$ cat config.mk
export PLATFORM = asap7
export DESIGN_NAME = instr_sequencer
export DESIGN_NICKNAME = d
export VERILOG_FILES = /design/src/rtl/instr_sequencer_pkg.sv /design/src/rtl/instr_sequencer_fifo.sv /design/src/rtl/instr_sequencer.sv
export SDC_FILE = /design/constraint.sdc
export NUM_CORES = 1
export LEC_CHECK = 0
export BUFFER_PORTS_ARGS = -buffer_cell BUFx2_ASAP7_75t_R
export CORE_MARGIN = 1
export CORE_UTILIZATION = 40
export CORNER = BC
export CTS_CLUSTER_SIZE = 10
export DETAILED_ROUTE_END_ITERATION = 16
export GPL_TIMING_DRIVEN = 0
export HOLD_SLACK_MARGIN = 6.0
export PLACE_DENSITY_LB_ADDON = 0.15
export RECOVER_POWER = 50
export SYNTH_ARGS = -nofsm -noshare
export SYNTH_HDL_FRONTEND = slang
export SYNTH_SLANG_ARGS = --single-unit
$ cat constraint.sdc
# times in ps, capacitances in fF
create_clock -name clk -period 601 [get_ports clk]
set_clock_uncertainty 5 [all_clocks]
set_input_delay 30.05 -clock clk [delete_from_list [all_inputs] [get_ports clk]]
set_output_delay 30.05 -clock clk [all_outputs]
set_load 5 [all_outputs]
$ cat src/rtl/instr_sequencer_pkg.sv
// Shared definitions for the x72 instruction sequencer: FSM state encoding
// and the default geometry used by the sequencer and its FIFO.
package x72_seq_pkg;

  localparam int DEF_WIDTH   = 9;   // matches the processor's Din width
  localparam int DEF_DEPTH   = 16;  // FIFO entries, power of two
  localparam int DEF_TIMEOUT = 64;  // WAIT cycles allowed before abort

  typedef enum logic {
    IDLE = 1'b0,
    WAIT = 1'b1
  } seq_state_t;

endpackage

$ cat src/rtl/instr_sequencer_fifo.sv
// Synchronous FIFO holding instruction words for the sequencer.
// Pointers carry an extra wrap bit so full and empty are distinguishable
// with equal low bits. Both flags are registered from the next-state
// pointers, so they reflect the edge that caused the change. The head word
// is read combinationally so a word pushed at edge E can be popped and
// latched by the parent at E+1 without a prefetch bubble.
module sync_fifo
  import x72_seq_pkg::*;
#(
  parameter int WIDTH = DEF_WIDTH,
  parameter int DEPTH = DEF_DEPTH
) (
  input  logic             clk,
  input  logic             rst,
  input  logic             push,
  input  logic [WIDTH-1:0] push_data,
  input  logic             pop,
  output logic [WIDTH-1:0] pop_data,
  output logic             full,
  output logic             empty
);

  localparam int AW = $clog2(DEPTH);

  logic [WIDTH-1:0] mem [DEPTH];
  logic [AW:0]      wr_ptr_reg, wr_ptr_next;
  logic [AW:0]      rd_ptr_reg, rd_ptr_next;
  logic             full_reg, full_next;
  logic             empty_reg, empty_next;
  logic             push_ok, pop_ok;

  // A push into a full FIFO is dropped here; the parent flags it.
  assign push_ok = push && !full_reg;
  assign pop_ok  = pop && !empty_reg;

  // Next pointers and the flags they imply.
  always_comb begin
    wr_ptr_next = wr_ptr_reg + {{AW{1'b0}}, push_ok};
    rd_ptr_next = rd_ptr_reg + {{AW{1'b0}}, pop_ok};
    empty_next  = (wr_ptr_next == rd_ptr_next);
    full_next   = (wr_ptr_next[AW] != rd_ptr_next[AW]) &&
                  (wr_ptr_next[AW-1:0] == rd_ptr_next[AW-1:0]);
  end

  // Pointer and flag registers; reset empties the FIFO.
  always_ff @(posedge clk) begin
    if (rst) begin
      wr_ptr_reg <= '0;
      rd_ptr_reg <= '0;
      full_reg   <= 1'b0;
      empty_reg  <= 1'b1;
    end else begin
      wr_ptr_reg <= wr_ptr_next;
      rd_ptr_reg <= rd_ptr_next;
      full_reg   <= full_next;
      empty_reg  <= empty_next;
    end
  end

  // Storage write; contents need no reset since the pointers gate them.
  always_ff @(posedge clk) begin
    if (push_ok) begin
      mem[wr_ptr_reg[AW-1:0]] <= push_data;
    end
  end

  assign pop_data = mem[rd_ptr_reg[AW-1:0]];
  assign full     = full_reg;
  assign empty    = empty_reg;

endmodule

$ cat src/rtl/instr_sequencer.sv
// Instruction sequencer: buffers host-loaded instruction words and issues
// them one at a time to the x72 processor over the run/done handshake.
// A run pulse accompanies each issued word; the next word goes out on the
// edge that accepts done (no bubble). A missing done aborts after TIMEOUT
// WAIT cycles with the FIFO left intact.
module instr_sequencer
  import x72_seq_pkg::*;
#(
  parameter int WIDTH   = DEF_WIDTH,
  parameter int DEPTH   = DEF_DEPTH,
  parameter int TIMEOUT = DEF_TIMEOUT
) (
  input  logic             clk,
  input  logic             rst,
  input  logic             wr_en,
  input  logic [WIDTH-1:0] wr_data,
  output logic             full,
  output logic             empty,
  input  logic             start,
  output logic [WIDTH-1:0] din,
  output logic             run,
  input  logic             done,
  output logic             busy,
  output logic             all_done,
  output logic             overflow,
  output logic             timeout_err,
  output logic [15:0]      exec_count
);

  localparam int CW = $clog2(TIMEOUT + 1);
  // The abort edge is the one on which the counter would reach TIMEOUT.
  localparam logic [CW-1:0] LAST_WAIT = CW'(TIMEOUT - 1);

  seq_state_t       state_reg;
  logic [WIDTH-1:0] din_reg;
  logic             run_reg;
  logic             busy_reg;
  logic             all_done_reg;
  logic             overflow_reg;
  logic             timeout_reg;
  logic [15:0]      exec_count_reg;
  logic [CW-1:0]    wait_cnt_reg;

  logic             fifo_full, fifo_empty;
  logic [WIDTH-1:0] fifo_head;
  logic             valid_done;
  logic             fifo_pop;

  // done on the cycle run is still high belongs to the previous handshake
  // and is not accepted.
  assign valid_done = (state_reg == WAIT) && done && !run_reg;

  // Pop on a start from IDLE or on an accepted done; the FIFO itself
  // ignores the request when it is empty.
  assign fifo_pop = ((state_reg == IDLE) && start) || valid_done;

  sync_fifo #(
    .WIDTH (WIDTH),
    .DEPTH (DEPTH)
  ) u_fifo (
    .clk       (clk),
    .rst       (rst),
    .push      (wr_en),
    .push_data (wr_data),
    .pop       (fifo_pop),
    .pop_data  (fifo_head),
    .full      (fifo_full),
    .empty     (fifo_empty)
  );

  // Sequencer FSM with wait counter, completion count and all output registers.
  always_ff @(posedge clk) begin
    if (rst) begin
      state_reg      <= IDLE;
      din_reg        <= '0;
      run_reg        <= 1'b0;
      busy_reg       <= 1'b0;
      all_done_reg   <= 1'b0;
      overflow_reg   <= 1'b0;
      timeout_reg    <= 1'b0;
      exec_count_reg <= '0;
      wait_cnt_reg   <= '0;
    end else begin
      run_reg      <= 1'b0;
      all_done_reg <= 1'b0;

      if (wr_en && fifo_full) begin
        overflow_reg <= 1'b1;
      end

      case (state_reg)
        IDLE: begin
          if (start && !fifo_empty) begin
            din_reg      <= fifo_head;
            run_reg      <= 1'b1;
            wait_cnt_reg <= '0;
            busy_reg     <= 1'b1;
            state_reg    <= WAIT;
          end
        end

        WAIT: begin
          if (valid_done) begin
            exec_count_reg <= exec_count_reg + 16'd1;
            if (!fifo_empty) begin
              din_reg      <= fifo_head;
              run_reg      <= 1'b1;
              wait_cnt_reg <= '0;
            end else begin
              all_done_reg <= 1'b1;
              busy_reg     <= 1'b0;
              state_reg    <= IDLE;
            end
          end else if (wait_cnt_reg == LAST_WAIT) begin
            timeout_reg <= 1'b1;
            busy_reg    <= 1'b0;
            state_reg   <= IDLE;
          end else begin
            wait_cnt_reg <= wait_cnt_reg + 1'b1;
          end
        end

        default: begin
          busy_reg  <= 1'b0;
          state_reg <= IDLE;
        end
      endcase
    end
  end

  assign din         = din_reg;
  assign run         = run_reg;
  assign busy        = busy_reg;
  assign all_done    = all_done_reg;
  assign overflow    = overflow_reg;
  assign timeout_err = timeout_reg;
  assign exec_count  = exec_count_reg;
  assign full        = fifo_full;
  assign empty       = fifo_empty;

endmodule

==> impl_metrics.py, run 1 <==
metrics = {
    "timing": {
        "rsz0062_at_grt": "no",
        "period_needed_ps": 253,
        "fmax_mhz": 3950,
        "slew_viol_final": 0,
        "fin_tns_setup_ps": 0,
        "worst-slew-pin-transition_ps": 83.7,
        "setup_viol": 0,
        "finalHoldViolations": 0,
        "period_share_pct": 42.1,
        "slew_headroom_pct": 73.8,
    },
    "hold_path": {
        "worstHoldPathType": "in2reg",
        "whs_path_depth": 4,
        "hold_end": "u_fifo.mem[3][0]",
        "min-delay-start": "wr_data[0]",
    },
    "worst_setup_path": {
        "rr_startpoint": "u_fifo.full",
        "r2r_end": "u_fifo.mem[4][1]",
        "crit_fanout": 10,
        "r2r_cells": 8,
        "regToRegSetupSlack_ps": 348,
        "arrival_ps": 305,
        "cp-start-kind": "flip-flop",
        "worstSetupPathType": "reg2reg",
        "required_ps": 652,
        "crit_path_end_kind": "flip-flop",
    },
    "yosys": {
        "ys_types": 32,
        "yosysSeqAreaShare_pct": 42.5,
        "synth_cells": 1070,
        "ys_ff_latch": 194,
        "ys_top_cells_by_area": "DFFHQNx1 43%, NAND2x1 9.2%, OA211x2 7.4%",
        "synth_top_area_cell": "DFFHQNx1",
        "ys.flop_type": "DFFHQNx1",
        "async_reset_ff_share_pct": 0,
        "yosys_warnings": 1,
        "synthesis.nets": 1084,
        "syn_area_per_cell_um2": 0.124,
        "netlist_area_um2": 133,
        "synth_top_area_share_pct": 42.5,
    },
    "place": {
        "port_buffers": 44,
        "gp_congestion": 0.579,
        "hpwl_um": 2270,
        "placed_area_um2": 140,
    },
    "final_layout": {
        "largest_register_ff_count": 144,
        "n_fill_cell": 1728,
        "design_area_um2": 149,
        "antennaDiodeCount": 0,
        "drive_gt1_share_pct": 32.3,
        "area_delta_synth_final_pct": 12.3,
        "nNetsFinal": 1184,
    },
    "detailed_routing": {
        "drt_iter0_drc": 242,
        "vias_per_cell": 7.38,
        "vias": 9709,
        "first_pass_iters": 4,
        "wl_per_cell_um": 2.48,
        "finalWirelength_um": 3260,
        "route.antenna.remaining_nets": 0,
        "drc": 0,
    },
    "outcome": {
        "outcome": "finished clean",
    },
    "cts": {
        "clk_pin_slew_ps": 19,
        "cts_sinks": 194,
        "cts_tree": "built",
        "cts_buffers": 17,
        "root_buffer": "BUFx4",
        "worstSkewPairLatency_ps": 66,
        "htreeDepth": 4,
        "clockBufferDepth": 2,
        "post-cts-setup-buffers": 0,
    },
    "grt": {
        "grt_pass1_vias": 8467,
        "overflow": 0,
        "grt_max_degree": 17,
        "grt_pass1_wl_um": 4790,
        "grtUsageTotal_pct": 9.63,
    },
    "pwr": {
        "p_leak_nw": 102,
        "ir_drop_mv": 2.44,
        "power_density_mw_per_mm2": 9470,
    },
    "floorplan": {
        "die_h_um": 20.2,
        "fp-row-count": 67,
        "ioPinCount": 46,
        "dieArea_um2": 410,
        "die_w_um": 20.2,
        "coreArea_um2": 329,
        "initial_utilization_pct": 40.4,
    },
    "run": {
        "max_cap_viol_count": 0,
    },
}
## report_power, final
part           internal (mW)  switching [mW]  leakage (nW)  total, mW
clock network          0.288           0.192          6.17      0.479
logic                  0.164           0.144          67.0      0.308
registers              0.585          0.0420          28.8      0.627
## how the worst max path moves through the flow
stage                              start          endpoint  slack, ps  cells past startpoint
finish                       u_fifo.full  u_fifo.mem[4][1]        348                      8
global route                 u_fifo.full  u_fifo.mem[4][1]        344                      8
CTS                          u_fifo.full  u_fifo.mem[4][1]        358                      8
detailed placement  u_fifo.rd_ptr_reg[3]            din[2]        355                      8
global placement    u_fifo.rd_ptr_reg[3]            din[2]        353                      8
floorplan                  exec_count[1]    exec_count[15]        375                      6
## layout make-up
type                       count  area, µm²  area share, %
clock inverter                 6      0.744          0.498
buffer                        81       6.02           4.03
inverter                     121       5.29           3.54
tap                          134       3.91           2.62
multi-input combinational    674       65.1           43.5
sequential                   194       56.6           37.9
clock buffer                  25       5.89           3.94
timing repair buffer          81       5.90           3.95
## cells in the final DEF (no fill, tap or decap), types with 2 or more instances in the layout
master / count
OA21x2: 65
OR3x4: 2
AO221x1: 2
BUFx3: 5
OR4x1: 6
AND4x1: 5
DFFHQNx1: 194
NOR2x1: 69
XNOR2x2: 9
XOR2x2: 3
BUFx2: 157
XNOR2x1: 2
BUFx12: 3
AND2x2: 18
INVx1: 121
OR3x1: 63
AND3x1: 67
OR5x1: 5
BUFx24: 4
OA211x2: 84
INVx5: 2
BUFx10: 16
NAND3x1: 2
OAI21x1: 8
NAND2x1: 140
AOI21x1: 5
OR2x2: 2
AO31x2: 2
AO21x1: 110
INVx3: 3
## repair_timing
action                     CTS  global route
setup endpoints to repair    0             0
gates resized for setup      0             0
hold endpoints to repair    63             8
hold buffers                34             3
## synthesized netlist by cell type (3+ instances only)
cell        n
AND2x2     18
AND3x1     67
AND4x1      5
AO21x1    110
AOI21x1     5
BUFx2      72
BUFx3       7
DFFHQNx1  194
INVx1     120
NAND2x1   140
NOR2x1     69
OA211x2    84
OA21x2     65
OAI21x1     8
OR3x1      63
OR4x1       4
OR4x2       3
OR5x1       5
XNOR2x2     9
XOR2x2      3
## routing by layer
| metal | global-route usage [%] | vias up | share of wire, % | wire [µm] |
|---|---|---|---|---|
| M1 | - | 3756 | - | - |
| M2 | 24.7 | 5476 | 45 | 1480 |
| M3 | 18.3 | 441 | 46 | 1500 |
| M4 | 2.52 | 36 | 7.6 | 248 |
| M5 | 1.36 | 0 | 0.95 | 31 |
| M6 | 0 | 0 | 0 | 0 |
| M7 | 0 | - | 0 | 0 |
## cells by family (layout without fill, tap and decap cells)
group           after synthesis  count (layout)  synth area share (%)
compound gates              277             277                  21.5
xor+xnor                     14              14                  1.71
buf+inv                     202             314                  8.57
flops                       194             194                  42.5
simple gates                383             383                  25.8
## through the flow
step | utilization, % | worst slack, ps | hold slack [ps] | power, mW | cells
after floorplan | - | 375 | 28.6 | 0.897 | 1070
after global placement | 42.6 | 353 | 31.4 | 0.941 | 1248
after detailed placement | 42.6 | 355 | 31.6 | 0.941 | 1248
after CTS | 45.3 | 358 | 6.12 | 1.42 | 1313
after global routing | 45.4 | 344 | 7.61 | 1.45 | 1316
final | 45.4 | 348 | 6.65 | 1.41 | 1316
## critical path, stage by stage (launching register included)
cell and delay [ps]:
DFFHQNx1 44, AND2x2 20, BUFx2 25, AND3x1 32, AND3x1 23, BUFx2 28
BUFx2 32, AO21x1 17, BUFx2 13
No activity file was read; power rests on OpenSTA's default activity.
==> run 2, diff against run 1 <==
--- a/config.mk
+++ b/config.mk
@@ -5,6 +5,7 @@
 export SDC_FILE = /design/constraint.sdc
 export NUM_CORES = 1
 export LEC_CHECK = 0
+export ABC_AREA = 1
 export BUFFER_PORTS_ARGS = -buffer_cell BUFx2_ASAP7_75t_R
 export CORE_MARGIN = 1
 export CORE_UTILIZATION = 40
==> constraint.sdc (replaced) <==
# times in ps, capacitances in fF
create_clock -name clk -period 220 [get_ports clk]
set_clock_uncertainty 5 [all_clocks]
set_input_delay 11 -clock clk [delete_from_list [all_inputs] [get_ports clk]]
set_output_delay 11 -clock clk [all_outputs]
set_load 5 [all_outputs]
==> run 2 against run 1 <==
Wire length is 1.7% lower. Sequential share of layout area decreased by 1.5 points. Maximum frequency increased by 18%. First-iteration DRC count down 59%. Critical path depth stayed put. Final area rose by 4.0%. Register-to-register slack lost 340 ps. Global-route usage about the same. Worst setup slack got worse by 340 ps. Critical endpoint is now din[4].
==> impl_metrics.py, run 2 <==
metrics = {
    "final_layout": {
        "largest_register_ff_count": 144,
        "layout_common_cells": "192 x DFFHQNx1, 163 x OA21x2, 162 x BUFx2",
        "finalNonFillerCells": 1336,
        "final_util_pct": 47.4,
        "antennaDiodeCount": 0,
        "drive_gt1_share_pct": 38.6,
        "layout_commonest_cell": "DFFHQNx1",
        "design_area_um2": 155,
        "area_delta_synth_final_pct": 17.1,
        "nNetsFinal": 1205,
    },
    "yosys": {
        "ys_types": 28,
        "synth_top_area_share_pct": 42.6,
        "yosys.area_share.simple_pct": 22.3,
        "async_reset_ff_share_pct": 0,
        "synth_fa_ha_area_share_pct": 0,
        "yosysMostFrequentCell": "DFFHQNx1",
        "syn_area_per_cell_um2": 0.129,
        "synth_cells": 1033,
        "netlist_area_um2": 133,
        "ys.flop_type": "DFFHQNx1",
        "yosys_warnings": 1,
        "synthesis.nets": 1047,
        "yosysSeqAreaShare_pct": 42.6,
        "ys_top_cells_by_area": "DFFHQNx1 43%, OA21x2 13%, NAND2x1 11%",
        "synth_xor_xnor_area_share_pct": 0.966,
        "ys_ff_latch": 194,
        "synth_compound_area_share_pct": 28.0,
        "synth_top_area_cell": "DFFHQNx1",
        "synth_comb_area_leader": "compound AO/OA/AOI/OAI gates",
        "synthTopCellsByCount": "194 x DFFHQNx1, 171 x NAND2x1, 163 x OA21x2, 151 x AO21x1, 72 x INVx1",
    },
    "place": {
        "port_buffers": 42,
        "place_ws_ps": -15.5,
        "gp_congestion": 0.569,
        "hpwl_um": 2200,
        "placed_area_um2": 140,
        "placedCellCount": 1209,
    },
    "detailed_routing": {
        "route.antenna.remaining_nets": 0,
        "dr_wl_m4_um": 236,
        "finalWirelength_um": 3210,
        "vias": 9456,
        "wl_m2_um": 1400,
        "drt_iter0_drc": 99,
        "wl_per_cell_um": 2.40,
        "wl_m3_um": 1540,
        "vias_per_cell": 7.08,
        "drc": 0,
        "first_pass_iters": 4,
    },
    "timing": {
        "setup_ws_ps": 5.61,
        "setup_viol": 0,
        "hold_ws_ps": 12.4,
        "slew_viol_final": 0,
        "worst-slew-pin-transition_ps": 77.1,
        "finalHoldViolations": 0,
        "slew_headroom_pct": 75.9,
        "period_share_pct": 97.5,
        "rsz0062_at_grt": "no",
        "fin_tns_setup_ps": 0,
        "period_needed_ps": 214,
        "fmax_mhz": 4660,
    },
    "worst_setup_path": {
        "arrival_ps": 260,
        "cp-start-kind": "flip-flop",
        "crit_path_end_kind": "flip-flop",
        "regToRegSetupSlack_ps": 6,
        "required_ps": 265,
        "crit_fanout": 10,
        "worstSetupPathType": "reg2reg",
    },
    "grt": {
        "grt_max_degree": 17,
        "grt_pass1_vias": 8469,
        "overflow": 0,
        "grtUsageTotal_pct": 9.61,
        "grt_pass1_wl_um": 4790,
    },
    "floorplan": {
        "initial_utilization_pct": 40.5,
        "die_h_um": 20.2,
        "ioPinCount": 46,
        "fp-row-count": 67,
        "die_w_um": 20.2,
        "coreArea_um2": 328,
        "dieArea_um2": 409,
    },
    "cts": {
        "worstSkewPairLatency_ps": 65,
        "clk_pin_slew_ps": 13,
        "htreeDepth": 4,
        "cts_tree": "built",
        "cts_buffers": 17,
        "clockBufferDepth": 2,
        "cts_sinks": 194,
        "root_buffer": "BUFx4",
    },
    "pwr": {
        "p_leak_nw": 108,
        "ir_drop_mv": 9.22,
        "total_power_mw": 3.68,
        "power_density_mw_per_mm2": 23700,
    },
    "outcome": {
        "outcome": "finished clean",
    },
    "run": {
        "max_cap_viol_count": 0,
    },
    "hold_path": {
        "worstHoldPathType": "in2reg",
    },
}
[run 2: cell count changes after synthesis, moves of 15 or more]
cell     previous run  this run
OAI21x1             8        28
NAND2x1           140       171
OA21x2             65       163
OA211x2            84         1
NOR2x1             69        47
INVx1             120        72
AND3x1             67        52
AO21x1            110       151
OR3x1              63         5
[run 2: critical path, stage by stage (launching register included)]
cell      delay [ps]
DFFHQNx2          48
INVx1             13
BUFx3             24
BUFx4f            22
AO21x1            19
AO21x1            20
AND3x1            13
OA21x2            18
OAI22x1            9
[run 2: logic make-up after synthesis]
family,Yosys count
AO/OA/AOI/OAI,374
buffers and inverters,140
XOR/XNOR,8
AND/OR/NAND/NOR,317
flip-flops,194
[run 2: worst paths after layout]
path,endpoint,startpoint,depth (start not counted)
setup / recovery,din[4],u_fifo.rd_ptr_reg[0],8
hold / removal,all_done,done,6
hold reg to reg,din[7],din[7],1
setup reg to reg,din[4],u_fifo.rd_ptr_reg[0],8
[run 2: area by class of cell]
cell class | count | area (µm²)
Clock buffer | 28 | 6.40
Fill cell | 1689 | 173
Inverter | 77 | 3.46
Tap cell | 134 | 3.91
Timing Repair Buffer | 139 | 10.9
Multi-Input combinational cell | 699 | 69.4
Clock inverter | 2 | 0.146
Sequential cell | 194 | 56.6
Buffer | 63 | 4.69
[run 2: layer usage]
layer	global-route usage [%]	up-vias	share of wire, %
M1	-	3740	-
M2	23.5	5306	44
M3	19.1	372	48
M4	2.59	38	7.4
M5	1.44	0	1.0
M6	0	0	0
M7	0	-	0
[run 2: what timing repair did]
item | CTS | global route
resized for setup | 9 | 22
endpoints found under the setup margin | 83 | 115
setup buffers | 7 | 32
pin swaps | 1 | 10
endpoints found under the hold margin | 177 | 0
hold buffers | 58 | 0
[run 2: report_power, final]
group	switching [mW]	leakage, nW	internal [mW]	total, mW
Clock	0.502	6.31	0.829	1.33
Combinational	0.352	74.8	0.360	0.713
Sequential	0.0867	27.4	1.55	1.64
Total	0.940	108	2.74	3.68
==> run 3, diff against run 2 <==
==> constraint.sdc (replaced) <==
# times in ps, capacitances in fF
create_clock -name clk -period 220 [get_ports clk]
set_clock_uncertainty 5 [all_clocks]
set_input_delay 44 -clock clk [delete_from_list [all_inputs] [get_ports clk]]
set_output_delay 44 -clock clk [all_outputs]
set_load 5 [all_outputs]
==> run 3 against run 2 <==
Critical path depth decreased by 2. Worst setup slack worse by 1.2 ps. Register-to-register slack barely moved. Combinational power decreased by 3%. Utilization down 1.2 points. Sequential share of layout area up 0.92 points. Hold slack got worse by 2.5 ps. Critical path type unchanged.
==> impl_metrics.py, run 3 (synthesis results as in run 2) <==
metrics = {
    "grt": {
        "grt_pass1_vias": 8242,
        "grtUsageTotal_pct": 9.44,
        "overflow": 0,
        "grt_pass1_wl_um": 4710,
        "grt_max_degree": 17,
    },
    "timing": {
        "slew_headroom_pct": 75.8,
        "slew_viol_final": 0,
        "finalHoldViolations": 0,
        "period_needed_ps": 216,
        "period_share_pct": 98.0,
        "hold_ws_ps": 9.92,
        "setup_viol": 0,
        "setup_ws_ps": 4.39,
        "worst-slew-pin-transition_ps": 77.3,
        "fmax_mhz": 4640,
        "rsz0062_at_grt": "no",
    },
    "place": {
        "gp_congestion": 0.569,
        "placed_area_um2": 140,
        "hpwl_um": 2200,
        "place_ws_ps": -27.9,
        "port_buffers": 42,
    },
    "worst_setup_path": {
        "cpPeakStageDelay_ps": 47,
        "crit_path_end_kind": "flip-flop",
        "cp-start-kind": "flip-flop",
        "cp_cell_sequence": "INVx1 > AND3x2 > NAND2x2 > BUFx2 > NAND2x1 > OA21x2",
        "worstSetupPathType": "reg2reg",
        "crit_fanout": 10,
        "crit_path_top_delay_cell": "DFFHQNx1",
        "cpLargestDelayFamily": "simple AND/OR/NAND/NOR gates",
        "crit_buf_inv": 2,
        "arrival_ps": 268,
        "required_ps": 272,
    },
    "cts": {
        "clk_pin_slew_ps": 15,
        "cts_tree": "built",
        "worstSkewPairLatency_ps": 66,
        "root_buffer": "BUFx4",
        "cts_buffers": 17,
        "cts_sinks": 194,
        "clockBufferDepth": 2,
        "htreeDepth": 4,
    },
    "detailed_routing": {
        "wl_per_cell_um": 2.45,
        "first_pass_iters": 4,
        "drc": 0,
        "route.antenna.remaining_nets": 0,
        "vias_per_cell": 7.17,
        "finalWirelength_um": 3140,
        "drt_iter0_drc": 126,
        "vias": 9209,
    },
    "final_layout": {
        "drive_gt1_share_pct": 35.9,
        "design_area_um2": 152,
        "area_delta_synth_final_pct": 14.2,
        "layout_common_cells": "192 x DFFHQNx1, 163 x OA21x2, 156 x NAND2x1",
        "n_fill_cell": 1672,
        "layout_commonest_cell": "DFFHQNx1",
        "nNetsFinal": 1154,
        "antennaDiodeCount": 0,
        "final_util_pct": 46.2,
        "largest_register_ff_count": 144,
    },
    "pwr": {
        "total_power_mw": 3.66,
        "p_leak_nw": 105,
        "ir_drop_mv": 8.36,
        "power_density_mw_per_mm2": 24200,
    },
    "floorplan": {
        "initial_utilization_pct": 40.5,
        "die_w_um": 20.2,
        "ioPinCount": 46,
        "die_h_um": 20.2,
        "coreArea_um2": 328,
        "fp-row-count": 67,
        "dieArea_um2": 409,
    },
    "run": {
        "max_cap_viol_count": 0,
    },
    "hold_path": {
        "worstHoldPathType": "in2reg",
    },
    "outcome": {
        "outcome": "finished clean",
    },
}
[run 3: area by class of cell]
| type | count | area (µm²) | share of cell area [%] |
|---|---|---|---|
| plain buffers | 63 | 4.69 | 3.10 |
| clock buffers | 28 | 6.40 | 4.22 |
| clock inverters | 2 | 0.146 | 0.0962 |
| inverters | 77 | 3.47 | 2.29 |
| multi-input cells | 699 | 69.3 | 45.7 |
| flip-flops and latches | 194 | 56.6 | 37.3 |
| well taps | 134 | 3.91 | 2.58 |
| repair buffers | 88 | 7.07 | 4.66 |
[run 3: worst paths after layout]
check                  startpoint               end  slack [ps]  cells past startpoint
max          u_fifo.wr_ptr_reg[1]  u_fifo.mem[6][8]           4                      6
min                    wr_data[1]  u_fifo.mem[7][1]          10                      3
max reg2reg  u_fifo.wr_ptr_reg[1]  u_fifo.mem[6][8]           4                      6
min reg2reg                din[7]            din[7]          33                      1
[run 3: power breakdown]
| group | internal (mW) | switching [mW] |
|---|---|---|
| Sequential | 1.55 | 0.0867 |
| Clock | 0.829 | 0.501 |
| Combinational | 0.347 | 0.347 |
| Total | 2.73 | 0.934 |
[run 3: stage by stage]
stage | setup TNS, ps | cells
final | 0 | 1285
after detailed placement | -2191 | 1209
after global placement | -2171 | 1209
after floorplan | 0 | 1033
after global routing | 0 | 1285
after CTS | -320 | 1258
[run 3: repair_timing]
item / 4_1_cts / 5_1_grt
pin swaps: 1 / 10
setup buffers: 7 / 25
gates resized for setup: 9 / 23
hold endpoints to repair: 65 / 2
setup endpoints to repair: 83 / 113
hold buffers: 12 / 2
cloned: 0 / 0
[run 3: worst reg2reg max path, stage by stage (launching register included)]
cell and delay [ps]:
DFFHQNx1 47, INVx1 25, AND3x2 39, NAND2x2 26, BUFx2 36, NAND2x1 13
OA21x2 16
[run 3: layer usage]
layer,vias up,global-route usage [%],wire [µm]
M7,-,0,0
M1,3638,-,-
M4,32,2.63,231
M3,346,18.6,1500
M5,0,1.40,31
M2,5193,23.2,1380
M6,0,0,0
